**src/rtl/uart_rx_fifo.sv**
```systemverilog
// UART 8N1 receiver feeding an 8-entry show-ahead FIFO.
//
// state   | meaning
// --------+--------------------------------------------------------------
// S_IDLE  | line idle, waiting for a falling edge on rx_s
// S_START | timing to mid start bit; a high resample there is a glitch
// S_DATA  | sampling 8 data bits LSB first, one per bit period
// S_STOP  | timing to mid stop bit; high pushes the byte, low is a framing error
// S_BREAK | line stuck low after a framing error, wait for it to go high
module uart_rx_fifo #(
    parameter int CLKS_PER_BIT = 868,
    parameter int DEPTH_LOG2   = 3
) (
    input  logic                  clk,
    input  logic                  rstn,
    input  logic                  rx,
    input  logic                  rd_en,
    output logic [7:0]            data_out,
    output logic                  data_valid,
    output logic                  fifo_full,
    output logic [DEPTH_LOG2:0]   fifo_count,
    output logic                  frame_err,
    output logic                  overflow
);

    localparam int CNT_W = $clog2(CLKS_PER_BIT);
    localparam int DEPTH = 1 << DEPTH_LOG2;
    localparam logic [CNT_W-1:0]      HALF_M1 = CNT_W'(CLKS_PER_BIT / 2 - 1);
    localparam logic [CNT_W-1:0]      FULL_M1 = CNT_W'(CLKS_PER_BIT - 1);
    localparam logic [CNT_W-1:0]      CNT_ONE = CNT_W'(1);
    localparam logic [DEPTH_LOG2:0]   CNT_DEPTH = (DEPTH_LOG2+1)'(DEPTH);
    localparam logic [DEPTH_LOG2:0]   OCC_ONE = (DEPTH_LOG2+1)'(1);
    localparam logic [DEPTH_LOG2-1:0] PT_ONE = DEPTH_LOG2'(1);

    typedef enum logic [2:0] {S_IDLE, S_START, S_DATA, S_STOP, S_BREAK} state_t;

    state_t                r_state;
    logic                  r_rx_meta;
    logic                  r_rx_s;
    logic [CNT_W-1:0]      r_baud_cnt;
    logic [2:0]            r_bit_idx;
    logic [7:0]            r_shift;
    logic                  r_frame_err;

    logic [7:0]            r_mem [DEPTH];
    logic [DEPTH_LOG2-1:0] r_wr_pt;
    logic [DEPTH_LOG2-1:0] r_rd_pt;
    logic [DEPTH_LOG2:0]   r_count;
    logic [7:0]            r_data_out;
    logic                  r_overflow;

    logic                  w_push;
    logic                  w_pop;
    logic                  w_do_push;
    logic                  w_head_is_new;
    logic [DEPTH_LOG2:0]   w_count_nxt;
    logic [DEPTH_LOG2-1:0] w_rd_pt_nxt;

    // Two-flop synchroniser for the asynchronous serial line; idles high.
    always_ff @(posedge clk or negedge rstn) begin
        if (!rstn) begin
            r_rx_meta <= 1'b1;
            r_rx_s    <= 1'b1;
        end else begin
            r_rx_meta <= rx;
            r_rx_s    <= r_rx_meta;
        end
    end

    // A good stop bit hands the assembled byte to the FIFO in the same cycle.
    assign w_push = (r_state == S_STOP) && (r_baud_cnt == FULL_M1) && r_rx_s;

    // Receive FSM with baud counter; counter restarts on every state change.
    always_ff @(posedge clk or negedge rstn) begin
        if (!rstn) begin
            r_state     <= S_IDLE;
            r_baud_cnt  <= '0;
            r_bit_idx   <= '0;
            r_shift     <= '0;
            r_frame_err <= 1'b0;
        end else begin
            r_frame_err <= 1'b0;
            case (r_state)
                S_IDLE: begin
                    r_baud_cnt <= '0;
                    if (!r_rx_s) r_state <= S_START;
                end
                S_START: begin
                    if (r_baud_cnt == HALF_M1) begin
                        r_baud_cnt <= '0;
                        r_bit_idx  <= '0;
                        r_state    <= r_rx_s ? S_IDLE : S_DATA;
                    end else begin
                        r_baud_cnt <= r_baud_cnt + CNT_ONE;
                    end
                end
                S_DATA: begin
                    if (r_baud_cnt == FULL_M1) begin
                        r_baud_cnt <= '0;
                        r_shift    <= {r_rx_s, r_shift[7:1]};
                        if (r_bit_idx == 3'd7) r_state <= S_STOP;
                        else                   r_bit_idx <= r_bit_idx + 3'd1;
                    end else begin
                        r_baud_cnt <= r_baud_cnt + CNT_ONE;
                    end
                end
                S_STOP: begin
                    if (r_baud_cnt == FULL_M1) begin
                        r_baud_cnt <= '0;
                        if (r_rx_s) begin
                            r_state <= S_IDLE;
                        end else begin
                            r_frame_err <= 1'b1;
                            r_state     <= S_BREAK;
                        end
                    end else begin
                        r_baud_cnt <= r_baud_cnt + CNT_ONE;
                    end
                end
                S_BREAK: begin
                    r_baud_cnt <= '0;
                    if (r_rx_s) r_state <= S_IDLE;
                end
                default: begin
                    r_baud_cnt <= '0;
                    r_state    <= S_IDLE;
                end
            endcase
        end
    end

    // FIFO next-state: a pop frees a slot, so push-while-full succeeds with it.
    always_comb begin
        w_pop         = rd_en && (r_count != '0);
        w_do_push     = w_push && ((r_count != CNT_DEPTH) || w_pop);
        w_count_nxt   = r_count;
        if (w_do_push && !w_pop)      w_count_nxt = r_count + OCC_ONE;
        else if (!w_do_push && w_pop) w_count_nxt = r_count - OCC_ONE;
        w_rd_pt_nxt   = w_pop ? (r_rd_pt + PT_ONE) : r_rd_pt;
        // Pushed byte becomes the head only if nothing else remains after the pop.
        w_head_is_new = w_do_push && ((r_count == '0) || ((r_count == OCC_ONE) && w_pop));
    end

    // Storage array; contents are don't-care until the occupancy says otherwise.
    always_ff @(posedge clk) begin
        if (w_do_push) r_mem[r_wr_pt] <= r_shift;
    end

    // Pointers, occupancy, registered show-ahead head and overflow pulse.
    always_ff @(posedge clk or negedge rstn) begin
        if (!rstn) begin
            r_wr_pt    <= '0;
            r_rd_pt    <= '0;
            r_count    <= '0;
            r_data_out <= '0;
            r_overflow <= 1'b0;
        end else begin
            r_overflow <= w_push && !w_do_push;
            r_count    <= w_count_nxt;
            r_rd_pt    <= w_rd_pt_nxt;
            if (w_do_push) r_wr_pt <= r_wr_pt + PT_ONE;
            if (w_count_nxt != '0)
                r_data_out <= w_head_is_new ? r_shift : r_mem[w_rd_pt_nxt];
        end
    end

    assign data_out   = r_data_out;
    assign data_valid = (r_count != '0);
    assign fifo_full  = (r_count == CNT_DEPTH);
    assign fifo_count = r_count;
    assign frame_err  = r_frame_err;
    assign overflow   = r_overflow;

endmodule

```
**config.mk**
```make
export PLATFORM = ihp-sg13g2
export DESIGN_NAME = uart_rx_fifo
export DESIGN_NICKNAME = d
export VERILOG_FILES = /design/src/rtl/uart_rx_fifo.sv
export SDC_FILE = /design/constraint.sdc
export NUM_CORES = 1
export LEC_CHECK = 0
export ABC_AREA = 1
export BUFFER_PORTS_ARGS = -buffer_cell sg13g2_buf_2
export CAP_MARGIN = 5
export CORE_ASPECT_RATIO = 1.1
export CORE_MARGIN = 30
export CORE_UTILIZATION = 45
export DETAILED_ROUTE_END_ITERATION = 16
export PLACE_DENSITY = 0.61
export SYNTH_ARGS = -nofsm -noshare
export SYNTH_HDL_FRONTEND = slang
export SYNTH_SLANG_ARGS = --single-unit
```
**constraint.sdc**
```tcl
create_clock -name clk -period 1.7 [get_ports clk]
set_input_delay 0.085 -clock clk [delete_from_list [all_inputs] [get_ports clk]]
set_output_delay 0.085 -clock clk [all_outputs]
set_load 0.02 [all_outputs]
```
==> results list <==
- Leaving out fill and tap cells, the most frequent cells in the layout are sg13g2_nand2_1, sg13g2_dfrbpq_1, sg13g2_nand3_1, sg13g2_o21ai_1, sg13g2_tiehi.
- Once the floorplan was initialized, standard cells occupied 46.3% of the core.
- The worst path in the final design needs a cycle of ~1.6 ns, including I/O delays and setup.
* Placed cell areas: 10800 um2
* Count of endpoints failing setup in the final report: 0
- Switching power of the nets: 0.974 mW
* Final design area excluding fillers: roughly 12000 um2
- The detail route stage leaves a number of antenna-violating nets equal to 0.
- Area of the core: around 21000 um2
- CTS Buf Count: 17
- Outcome: complete, but fails checks
- CTS saw 110 sinks.
- Row generation in the floorplan step produced 40 rows.
- Average cell area after synthesis: 15.2 um2
- In the synthesized netlist, mux cells make up 0% of the area.
- Share of final-layout standard cells stronger than drive strength 1: between 10% and 20%
- Number of I/O pins: 20
* Post-synthesis share of cell area spent on xor and xnor gates: 0.738%
- The die is 201 um wide.
- After detailed routing, the average wire length per cell comes to between 20 and 25 um.
- Violations in the final reports: fanout limit
- Number of DRC markers in iteration 0: 230
- Post-Syn Instances: 646
* Worst slew margin: 87.2%
- Across the VDD grid, the largest voltage drop is 0.0131 V.
* Unrepaired setup endpoints after global routing: yes
- Once placement completed, the tool counted placed cells totaling ~770.
- Clock Root Buffer: sg13g2_buf_8
* CP Data Arrival Time: 1.76 ns
- At the worst endpoint, the required time is 1.88 ns.
- Lkg Pwr: 647 nW
* Number of vias after detailed routing: 4614
- Largest net degree at the start of global routing: 17
* H-tree levels: 4
- The library cell used most frequently in the layout, excluding fill and tap cells, is sg13g2_nand2_1.
- After detailed routing, the number of remaining DRC violations is 0.
* Total power consumption of the routed design: between 6 and 7 mW
* Gr ovfl total: 0
* Total routing resource utilization after global routing: 5.88%
- Number of pins with negative max-slew slack in the final report: 0
* Largest clock skew in the final design: approximately 0.0052 ns
- Element type at the critical path end: register
- In this run the vertical extent of the chip is 215 um.
* Post-synthesis sequential element count: 110
- The worst setup path is of the reg -> reg kind.
* Core Util, Final: between 50% and 60%
- Clock insertion delay at the later pin of the skew report: 0.30 ns
- At the pin with the least slew margin, the transition time is between 0.3 and 0.4 ns.
- Type of the worst min-delay path: in -> reg
- The die covers 43200 um2.
- For this run, the top clock speed supported by timing is about 0.64 GHz.
- Number of antenna violations at the first check in global routing: 0
* CTS tree: built
- Clock power frac: 35.2%
- Final hold viol count: 0
* Maximum fanout along the worst path: 8
- After detailed routing, the total wire length is 18.4 mm.
* MaxCap Viol Count: 0
* Total standard cell area after synthesis: 9840 um2
- Fraction of the yosys area taken by sequential cells: between 50% and 60%
* Sort of element at the start of the critical path: register
- Dividing the detail-routed via count by the number of cells gives 5.80.
- P_int: a little over 5 mW
* Half-perimeter wire length of the detailed placement result: between 10 and 15 mm
* Clk slew on worst S/H paths: 0.03 ns
- For this floorplan the total number of well-tap instances is 0.
- Part of the power in combinational logic: about 5%
- Antenna diodes: 0
- Net switching is 16.1% of the power.
- Power spread over the standard cell area amounts to ~520 nW/um2.
* Tightest hold margin: 0.0580 ns
* Dominant combinational cell family by area after synthesis: simple AND/OR/NAND/NOR gates
- CTS Buffer Depth: 2
- Final Cycle Share: 92.6%
* Wire length of the first global-routing pass: roughly 29 mm
* Basic-gate share of the synthesized area counting and, or, nand and nor cells: 29.8%
- Number of global-route vias before repair: 4636
- Input and output buffers added on the ports amount to 19.
* Fraction of power consumed by sequential logic: 59.7%
- For this run, the number of Yosys warnings is 1.
- The number of different library cells used by synthesis comes to 26.
- After the flow finishes, the layout carries non-filler instances totaling approximately 800.
* Router iterations before antenna repair: 5
- After the last flow step, the layout net total stands at 799.
* Area growth from synthesis to layout: 19.0%
- Number of max-fanout violations in the final report: 1
- Summing the areas of all compound-gate instances in the mapped netlist gives 9.06% of the synthesized area.
- At the end of routability-driven placement, the weighted congestion stood at 0.517.
## synth_stat cells (all sizes together)
cell type	count	share of area, %
nor3	8	0.74
a21oi	13	1.3
dfrbpq	110	55
nand2b	60	5.5
nor2b	20	1.9
nand3	82	7.6
nand4	6	0.66
nor4	1	0.11
xnor2	5	0.74
tiehi	1	0.074
nand2	137	10
nor2	34	2.7
nand3b	1	0.13
buf	27	2.3
and2	1	0.092
inv	57	3.2
o21ai	81	7.5
a21o	1	0.13
a221oi	1	0.15
## per-stage QoR
stage                     TNS [ns]  setup WS, ns
after floorplan                  0         0.204
after global placement           0        0.0423
after detailed placement         0        0.0246
after CTS                        0        0.0128
after global routing       -0.0281       -0.0150
final                            0         0.126
## critical path: stages, from the launching register on
cell             delay, ns
sg13g2_dfrbpq_2       0.21
sg13g2_nor2_2         0.07
sg13g2_a21oi_2        0.17
sg13g2_nand4_1        0.22
sg13g2_nand2_2        0.11
sg13g2_buf_2          0.11
sg13g2_buf_4          0.11
sg13g2_nand2b_1       0.07
sg13g2_nand3_1        0.04
sg13g2_nand3_1        0.12
sg13g2_nand2_1        0.09
sg13g2_nor2b_2        0.05
sg13g2_nor2_1         0.07
sg13g2_nor2b_1        0.04
## power by group through the flow
stage | combinational [mW] | sequential (mW) | clock [mW]
2_1_floorplan | 0.222 | 3.64 | 0
3_3_place_gp | 0.292 | 3.65 | 0
3_5_place_dp | 0.299 | 3.65 | 0
4_1_cts | 0.305 | 3.62 | 2.18
5_1_grt | 0.356 | 3.63 | 2.26
6_report | 0.308 | 3.62 | 2.14
## layer usage
layer / routed length (um) / track usage, %
Metal2: 9610 / 14.3
Metal3: 8130 / 9.57
Metal4: 628 / 0.176
Metal5: 22 / 0
## logic make-up (layout without fill, tap and decap cells)
| group | after synthesis | in the layout |
|---|---|---|
| compound gates | 96 | 96 |
| simple gates | 350 | 350 |
| other cells | 1 | 64 |
| xor+xnor | 5 | 5 |
| flops | 110 | 110 |
| buf+inv | 84 | 170 |
## flip-flops by register name, indices dropped and copies added, names as in the netlist, 3 cells and up
| register | count |
|---|---|
| r_mem | 64 |
| r_wr_pt | 3 |
| fifo_count | 4 |
| r_baud_cnt | 10 |
| r_state | 3 |
| r_shift | 8 |
| r_rd_pt | 3 |
| data_out | 8 |
| r_bit_idx | 3 |
## area by class of cell
class / count / area [um2]
fill: 1225 / 9560
sequential: 110 / 5400
multi-input combinational: 451 / 3940
timing repair buffer: 94 / 829
clock buffer: 17 / 749
tie: 64 / 464
inverter: 57 / 318
clock inverter: 2 / 10.9
## final timing paths
| kind | slack, ns | startpoint | end | cells past startpoint |
|---|---|---|---|---|
| worst max-delay path | 0.13 | fifo_count[1]$_DFF_PN0_ | data_out[2]$_DFFE_PN0P_ | 13 |
| worst min-delay path | 0.06 | rd_en | overflow$_DFF_PN0_ | 4 |
| worst max register to register | 0.13 | fifo_count[1]$_DFF_PN0_ | data_out[2]$_DFFE_PN0P_ | 13 |
| worst min register to register | 0.20 | r_rx_meta$_DFF_PN1_ | r_rx_s$_DFF_PN1_ | 0 |
| max in group asynchronous | 0.83 | rstn | r_shift[5]$_DFFE_PN0P_ | 4 |
| min in group asynchronous | 0.34 | rstn | r_baud_cnt[8]$_DFF_PN0_ | 2 |
## repair_timing
| action | CTS | global route |
|---|---|---|
| endpoints found under the hold margin | 2 | 0 |
| endpoints found under the setup margin | 0 | 26 |
| gates resized for setup | 0 | 22 |
| hold buffers | 2 | 0 |
| setup buffers | 0 | 9 |
No activity file was read; power rests on OpenSTA's default activity.
